<file path="src/rtl/rf_writeback_queue.sv">
// Register-file writeback queue: two producers (load has priority over ALU) feed an in-order FIFO
// that drains one entry per cycle and forwards the youngest pending data. Optional feature: WB_COALESCE_EN.
module rf_writeback_queue #(
  parameter int DATA_W = 16,
  parameter int ADDR_W = 3,
  parameter int DEPTH  = 4,
  localparam int PTR_W = $clog2(DEPTH),
  localparam int CNT_W = $clog2(DEPTH + 1)
) (
  input  logic              clock,
  input  logic              reset,
  input  logic              mem_valid,
  output logic              mem_ready,
  input  logic [ADDR_W-1:0] mem_reg,
  input  logic [DATA_W-1:0] mem_data,
  input  logic              alu_valid,
  output logic              alu_ready,
  input  logic [ADDR_W-1:0] alu_reg,
  input  logic [DATA_W-1:0] alu_data,
  output logic              RegWrite,
  output logic [ADDR_W-1:0] WriteReg,
  output logic [DATA_W-1:0] WriteData,
  input  logic [ADDR_W-1:0] Read1,
  input  logic [ADDR_W-1:0] Read2,
  output logic              Fwd1_hit,
  output logic [DATA_W-1:0] Fwd1_data,
  output logic              Fwd2_hit,
  output logic [DATA_W-1:0] Fwd2_data,
  output logic [CNT_W-1:0]  Pending
);

  logic [ADDR_W-1:0] reg_mem  [DEPTH];
  logic [DATA_W-1:0] data_mem [DEPTH];
  logic [PTR_W-1:0]  head_reg;
  logic [PTR_W-1:0]  tail_reg;
  logic [CNT_W-1:0]  count_reg;

  logic              full;
  logic              empty;
  logic              mem_take;
  logic              alu_take;
  logic              enq;
  logic              deq;
  logic              coalesce;
  logic              push;
  logic [ADDR_W-1:0] in_reg;
  logic [DATA_W-1:0] in_data;

  assign full  = (count_reg == CNT_W'(DEPTH));
  assign empty = (count_reg == '0);

  // Readies ignore a same-cycle dequeue: a full queue never accepts.
  assign mem_ready = !full && !reset;
  assign alu_ready = !full && !mem_valid && !reset;

  assign mem_take = mem_valid && mem_ready;
  assign alu_take = alu_valid && alu_ready;
  assign enq      = mem_take || alu_take;
  assign in_reg   = mem_take ? mem_reg  : alu_reg;
  assign in_data  = mem_take ? mem_data : alu_data;
  assign deq      = !empty && !reset;

`ifdef WB_COALESCE_EN
  logic [PTR_W-1:0] last_ptr;

  assign last_ptr = tail_reg - PTR_W'(1);
  // count >= 2 keeps the head entry (being written to the RF now) out of reach.
  assign coalesce = enq && (count_reg >= CNT_W'(2)) && (reg_mem[last_ptr] == in_reg);
`else
  assign coalesce = 1'b0;
`endif

  assign push = enq && !coalesce;

  always_ff @(posedge clock) begin
    if (reset) begin
      head_reg  <= '0;
      tail_reg  <= '0;
      count_reg <= '0;
    end else begin
      if (push) begin
        tail_reg <= tail_reg + PTR_W'(1);
      end
      if (deq) begin
        head_reg <= head_reg + PTR_W'(1);
      end
      case ({push, deq})
        2'b10:   count_reg <= count_reg + CNT_W'(1);
        2'b01:   count_reg <= count_reg - CNT_W'(1);
        default: count_reg <= count_reg;
      endcase
    end
  end

  // Storage is not reset; occupancy is defined solely by head/count.
  always_ff @(posedge clock) begin
    if (!reset) begin
      if (push) begin
        reg_mem[tail_reg]  <= in_reg;
        data_mem[tail_reg] <= in_data;
      end
`ifdef WB_COALESCE_EN
      else if (coalesce) begin
        data_mem[last_ptr] <= in_data;
      end
`endif
    end
  end

  assign RegWrite  = deq;
  assign WriteReg  = deq ? reg_mem[head_reg]  : '0;
  assign WriteData = deq ? data_mem[head_reg] : '0;
  assign Pending   = reset ? '0 : count_reg;

  logic [ADDR_W-1:0] rd_addr [2];

  assign rd_addr[0] = Read1;
  assign rd_addr[1] = Read2;

  // Walk entries oldest to youngest so the last match wins.
  for (genvar gi = 0; gi < 2; gi++) begin : g_fwd
    logic              hit;
    logic [DATA_W-1:0] data;
    logic [PTR_W-1:0]  idx;

    always_comb begin
      hit  = 1'b0;
      data = '0;
      idx  = '0;
      if (!reset) begin
        for (int k = 0; k < DEPTH; k++) begin
          idx = head_reg + PTR_W'(k);
          if ((CNT_W'(k) < count_reg) && (reg_mem[idx] == rd_addr[gi])) begin
            hit  = 1'b1;
            data = data_mem[idx];
          end
        end
      end
    end
  end

  assign Fwd1_hit  = g_fwd[0].hit;
  assign Fwd1_data = g_fwd[0].data;
  assign Fwd2_hit  = g_fwd[1].hit;
  assign Fwd2_data = g_fwd[1].data;

endmodule
</file>
<file path="config.mk">
export PLATFORM = asap7
export DESIGN_NAME = rf_writeback_queue
export DESIGN_NICKNAME = d
export VERILOG_FILES = /design/src/rtl/rf_writeback_queue.sv
export SDC_FILE = /design/constraint.sdc
export NUM_CORES = 1
export LEC_CHECK = 0
export BUFFER_PORTS_ARGS = -buffer_cell BUFx2_ASAP7_75t_R
export CORE_MARGIN = 1
export CORE_UTILIZATION = 45
export CORNER = TC
export DETAILED_ROUTE_END_ITERATION = 6
export PLACE_DENSITY = 0.65
export SLEW_MARGIN = 25
export SYNTH_ARGS = -nofsm -noshare
export SYNTH_HDL_FRONTEND = slang
export SYNTH_SLANG_ARGS = --single-unit
</file>
<file path="constraint.sdc">
# times in ps, capacitances in fF
create_clock -name clock -period 540 [get_ports clock]
set_input_delay 108 -clock clock [delete_from_list [all_inputs] [get_ports clock]]
set_output_delay 108 -clock clock [all_outputs]
set_load 10 [all_outputs]
</file>
* Yosys cells after proc, flatten, opt, wreduce, memory -nomap -nowiden
Memory sizes are Yosys's and may differ from the RTL's. A register that Yosys moved wholly into a read port is not among the register bits.
Index checks and enable logic that the tools add are counted.
** Storage, ports and cells
- Register bits after elaboration :: 7
- Memories :: 2
- Bits of input ports :: 48
- Memory bits (writable) :: 76
- Logic and storage cells :: 80
** Memory list
- data_mem :: depth 4, width 16, read ports 4, clocked after memory_dff 1, write ports 1, line 33 : logic [DATA_W-1:0] data_mem [DEPTH];
- reg_mem :: depth 4, width 3, read ports 4, clocked after memory_dff 1, write ports 1, line 32 : logic [ADDR_W-1:0] reg_mem [DEPTH];
** Cells by class
- Equality and inequality tests :: 11
- Add/sub/neg operators :: 6
- Muxes and demuxes :: 33
- Magnitude comparators :: 4
- Reductions and logical operators :: 21
** Operators with widths (count)
- $mux 16 :: 12
- $eq 3x3->1 :: 8
- $logic_and 1x1->1 :: 14
- $mux 1 :: 13
- $mux 3 :: 3
- $mux 2 :: 4
- $lt 1x3->1 const A :: 2
- $lt 2x3->1 const A :: 2
- $pmux 3 s2 :: 1
- $add 2x1->2 const B :: 2
- $add 2x2->2 const B :: 2
- $logic_not 1->1 :: 4
- $add 3x1->3 const B :: 1
- $eq 3x3->1 const B :: 1
- $logic_not 3->1 :: 1
- $sub 3x1->3 const B :: 1
- $eq 2x1->1 const B :: 1
- $eq 2x2->1 const B :: 1
- $reduce_bool 2->1 :: 1
- $logic_or 1x1->1 :: 1

* Depth between registers and ports, before layout
- Depth in word-level cells :: 9
- Mapped depth :: 11

* Least setup slack after synthesis
No wires, ideal clock.
- Path type :: input to output
- Start :: input Read2[0]
- End :: output Fwd2_data[10]
- Stages :: 9
- Path buffers :: 2
- Data required time :: 432.0 ps
- Arrival time :: 393.4 ps
- Slack :: 38.6 ps
- Path through :: BUFx2 NOR2x1 OA211x2 AO21x1 AOI211x1 BUFx6f AND4x1 AO211x2 AO21x2
** Between the ends
- Longest elaborated chain between the ends :: 7
- Elaborated cells on any way between the ends :: 13
** RTL lines
- start: declaration :: line 24 : input logic [ADDR_W-1:0] Read2,
- $eq 3x3->1 :: line 133 : if ((CNT_W'(k) < count_reg) && (reg_mem[idx] == rd_addr[gi])) begin
- $logic_and 1x1->1 :: line 133
- $mux 16 (3 in a row) :: line 133
- $mux 16 * :: line 133
- $mux 16 * :: line 130 : if (!reset) begin
- end: declaration :: line 28 : output logic [DATA_W-1:0] Fwd2_data,
Mark *: on every way between the ends. The rest lies on a longest branch, timed or not.

* Final worst setup path
- Start :: register head_reg[0]
- End :: output Fwd1_data[12]
** Between the ends
- Longest elaborated chain between the ends :: 8
- Elaborated cells on any way between the ends :: 15
** RTL lines
- start: declaration :: line 34 : logic [PTR_W-1:0] head_reg;
- start signal: assignment :: line 85 : head_reg <= head_reg + PTR_W'(1);
- $add 2x1->2 :: line 132 : idx = head_reg + PTR_W'(k);
- $mem_v2 4x3
- $eq 3x3->1 :: line 133
- $logic_and 1x1->1 :: line 133
- $mux 16 (2 in a row) :: line 133
- $mux 16 * :: line 133
- $mux 16 * :: line 130
- end: declaration :: line 26 : output logic [DATA_W-1:0] Fwd1_data,
Marks and branches as above.

==> flow_metrics.py <==
metrics = {
    "run_status": {
        "status": "complete, but fails checks",
        "violations": "setup timing",
    },
    "clock_tree": {
        "cts_max_path_buffers": 2,
        "cts_buffers": 9,
        "cts_root_buf": "BUFx4",
        "cts_tree": "done",
        "htreeDepth": 3,
        "cts_sinks": 85,
        "insertion_delay_ps": 65,
        "clk_pin_slew_ps": 15,
    },
    "synth": {
        "yosysTopAreaCell": "DFFHQNx1",
        "ys.flop_type": "DFFHQNx1",
        "synth.distinct_cells": 34,
        "synth_top_area_frac": 0.189,
        "ys_ff_latch": 85,
        "yosysWarnings": 1,
        "syn-cell-area_um2": 131,
        "synthArstFlopShare": 0,
        "synthesis.area_per_instance_um2": 0.111,
        "syn-num-nets": 1226,
        "synthCells": 1178,
        "synth.area.top_cells": "DFFHQNx1 19%, NAND2x1 12%, OA211x2 9.0%",
        "yosysSeqAreaShare": 0.189,
    },
    "detailed_routing": {
        "vias": 10700,
        "drc": 0,
        "drt_iter0_drc": 289,
        "wl_per_cell_um": 2.30,
        "drt_wl_total_um": 3130,
        "drtAntennaViolNets": 0,
        "vias_per_cell": 7.86,
        "drt_pass1_iterations": 7,
    },
    "final_layout": {
        "drive_above_1_share": 0.463,
        "design_area_um2": 145,
        "final_net_count": 1283,
        "final.fill_count": 1547,
        "seqCellArea_um2": 24.8,
        "n_antenna_cell": 0,
        "area_growth_pct": 10.3,
        "instances_no_fill": 1364,
        "final_cell_mix": "173 x NAND2x1, 125 x AO21x1, 104 x OA21x2, 101 x OA211x2, 82 x DFFHQNx1",
        "multiInputGateArea_um2": 94.5,
        "largest_reg_flops": 64,
        "final_common_cell": "NAND2x1",
    },
    "critical_path": {
        "required_ps": 432,
        "crit_path_end_kind": "output pin",
        "cp_max_fo": 7,
        "crit_chain": "BUFx6f, NAND2x1, OA211x2, NOR2x2, XNOR2x2, OR5x2, BUFx10, OA211x2, AO21x2, BUFx6f",
        "criticalPathCategory": "reg -> out",
        "slowest_stage": "DFFHQNx3",
        "start_kind": "register",
        "cp_num_buf_inv": 3,
        "critPathMaxStageDelay_ps": 77,
        "crit_arrival_ps": 460,
        "path_delay_family": "compound AO/OA/AOI/OAI gates",
    },
    "power": {
        "intPower_mw": 0.691,
        "clkPwrFrac": 0.145,
        "power_density_mw_per_mm2": 8090,
        "combPwrFrac": 0.545,
        "switching_share": 0.410,
        "power.net_switching_mw": 0.480,
        "leakage_nw": 144,
        "peakVddDrop_uv": 2690,
        "power_mw": 1.17,
        "pwr-share-seq": 0.310,
    },
    "global_routing": {
        "grt_max_degree": 53,
        "grt_pass1_vias": 9041,
        "grt_remaining_overflow": 0,
        "grt_pass1_wl_um": 4870,
        "track_usage": 0.102,
    },
    "min_path": {
        "worst_hold_path_type": "reg -> reg",
    },
    "sta": {
        "fmaxAchievable_mhz": 1760,
        "period_share": 1.05,
        "drv_slew": 0,
        "hold_viol": 0,
        "rsz0062_at_grt": "yes",
        "fin_skew_ps": 4.16,
        "worst_pin_slew_ps": 158,
        "slew-limit-headroom": 0.506,
        "setup_viol": 33,
        "post-route-min-period_ps": 568,
        "worst_slack_ps": -27.9,
    },
    "floorplanning": {
        "die_h_um": 19.1,
        "dieArea_um2": 364,
        "core_area_um2": 285,
        "rows": 62,
        "die_width_um": 19.1,
        "initial_core_util": 0.461,
        "ioPinCount": 107,
    },
    "placed_design": {
        "dp_cells": 1331,
        "place_area_um2": 137,
        "port_buffers": 106,
        "dp_slack_ps": 8.11,
        "place.gp.congestion": 0.579,
        "hpwl_um": 2400,
    },
    "job": {
        "max_cap_viol_count": 0,
    },
}
power groups by stage:
stage / sequential, mW / combinational (mW) / clock [mW]
finish: 0.363 / 0.638 / 0.170
global route: 0.368 / 0.664 / 0.177
CTS: 0.362 / 0.632 / 0.172
detailed placement: 0.370 / 0.611 / 0
global placement: 0.369 / 0.607 / 0
floorplan: 0.352 / 0.558 / 0
area by class of cell:
cell class,instances,share of cell area
clock buffer,15,0.0193
clock inverter,1,0.000503
inverter,61,0.0187
multi-input combinational,919,0.653
sequential,85,0.172
tap,124,0.0250
timing repair buffer,159,0.112
worst reg2reg max path, delay by kind of cell (launching register included):
family	cells	stage delay, ps
buffers and inverters	1	50
AO/OA/AOI/OAI	3	79
flip-flops	1	72
AND/OR/NAND/NOR	3	138
cells by family (layout without fill, tap and decap cells):
group | count (synthesis) | count (layout) | share of synthesized area
flip-flops | 85 | 85 | 0.189
XOR/XNOR | 12 | 12 | 0.0147
AO/OA/AOI/OAI | 405 | 405 | 0.352
AND/OR/NAND/NOR | 502 | 502 | 0.351
buffers and inverters | 174 | 236 | 0.0933
per-layer routing:
| metal | part of all wire | track usage | wire (um) | vias up |
|---|---|---|---|---|
| M3 | 0.42 | 0.176 | 1320 | 699 |
| M2 | 0.46 | 0.283 | 1440 | 5730 |
| M1 | - | - | - | 4244 |
| M6 | 0 | 0 | 0 | 0 |
| M7 | 0 | 0 | 0 | - |
| M5 | 0.013 | 0.0156 | 42 | 0 |
| M4 | 0.10 | 0.0230 | 326 | 42 |
per-stage QoR:
stage	setup TNS, ps	util	hold slack (ps)
floorplan	0	-	59.4
detailed placement	0	0.481	65.2
global route	-1072	0.509	67.7
CTS	-695	0.508	65.7
finish	-734	0.509	65.4
global placement	0	0.481	64.9
timing repair:
| item | CTS | global route |
|---|---|---|
| setup buffers | 11 | 1 |
| endpoints found under the hold margin | 0 | 0 |
| resized for setup | 114 | 5 |
| cloned | 5 | 0 |
| pin swaps | 7 | 1 |
| endpoints found under the setup margin | 34 | 34 |
| hold buffers | 0 | 0 |
synth_stat cells, types with 4 or more instances:
master / instances
AND2x2: 53
BUFx2: 97
AOI211x1: 4
AO21x1: 126
OA21x2: 104
DFFHQNx1: 85
AND3x1: 32
OR3x1: 29
OAI21x1: 5
BUFx3: 7
AO211x2: 34
AO21x2: 21
OA211x2: 101
NAND2x1: 175
AND4x1: 65
NAND3x1: 6
XNOR2x2: 12
BUFx12f: 5
INVx1: 59
AOI21x1: 6
NOR2x1: 78
OR2x2: 52
path summary, 6_finish.rpt:
path                        start              end  slack [ps]  depth (start not counted)
hold / removal    data_mem[0][15]  data_mem[0][15]          65                          2
hold reg to reg   data_mem[0][15]  data_mem[0][15]          65                          2
setup / recovery      head_reg[0]    Fwd1_data[12]         -28                         10
setup reg to reg     count_reg[0]  data_mem[3][11]         189                          7
(Power assumes the default switching activity.)
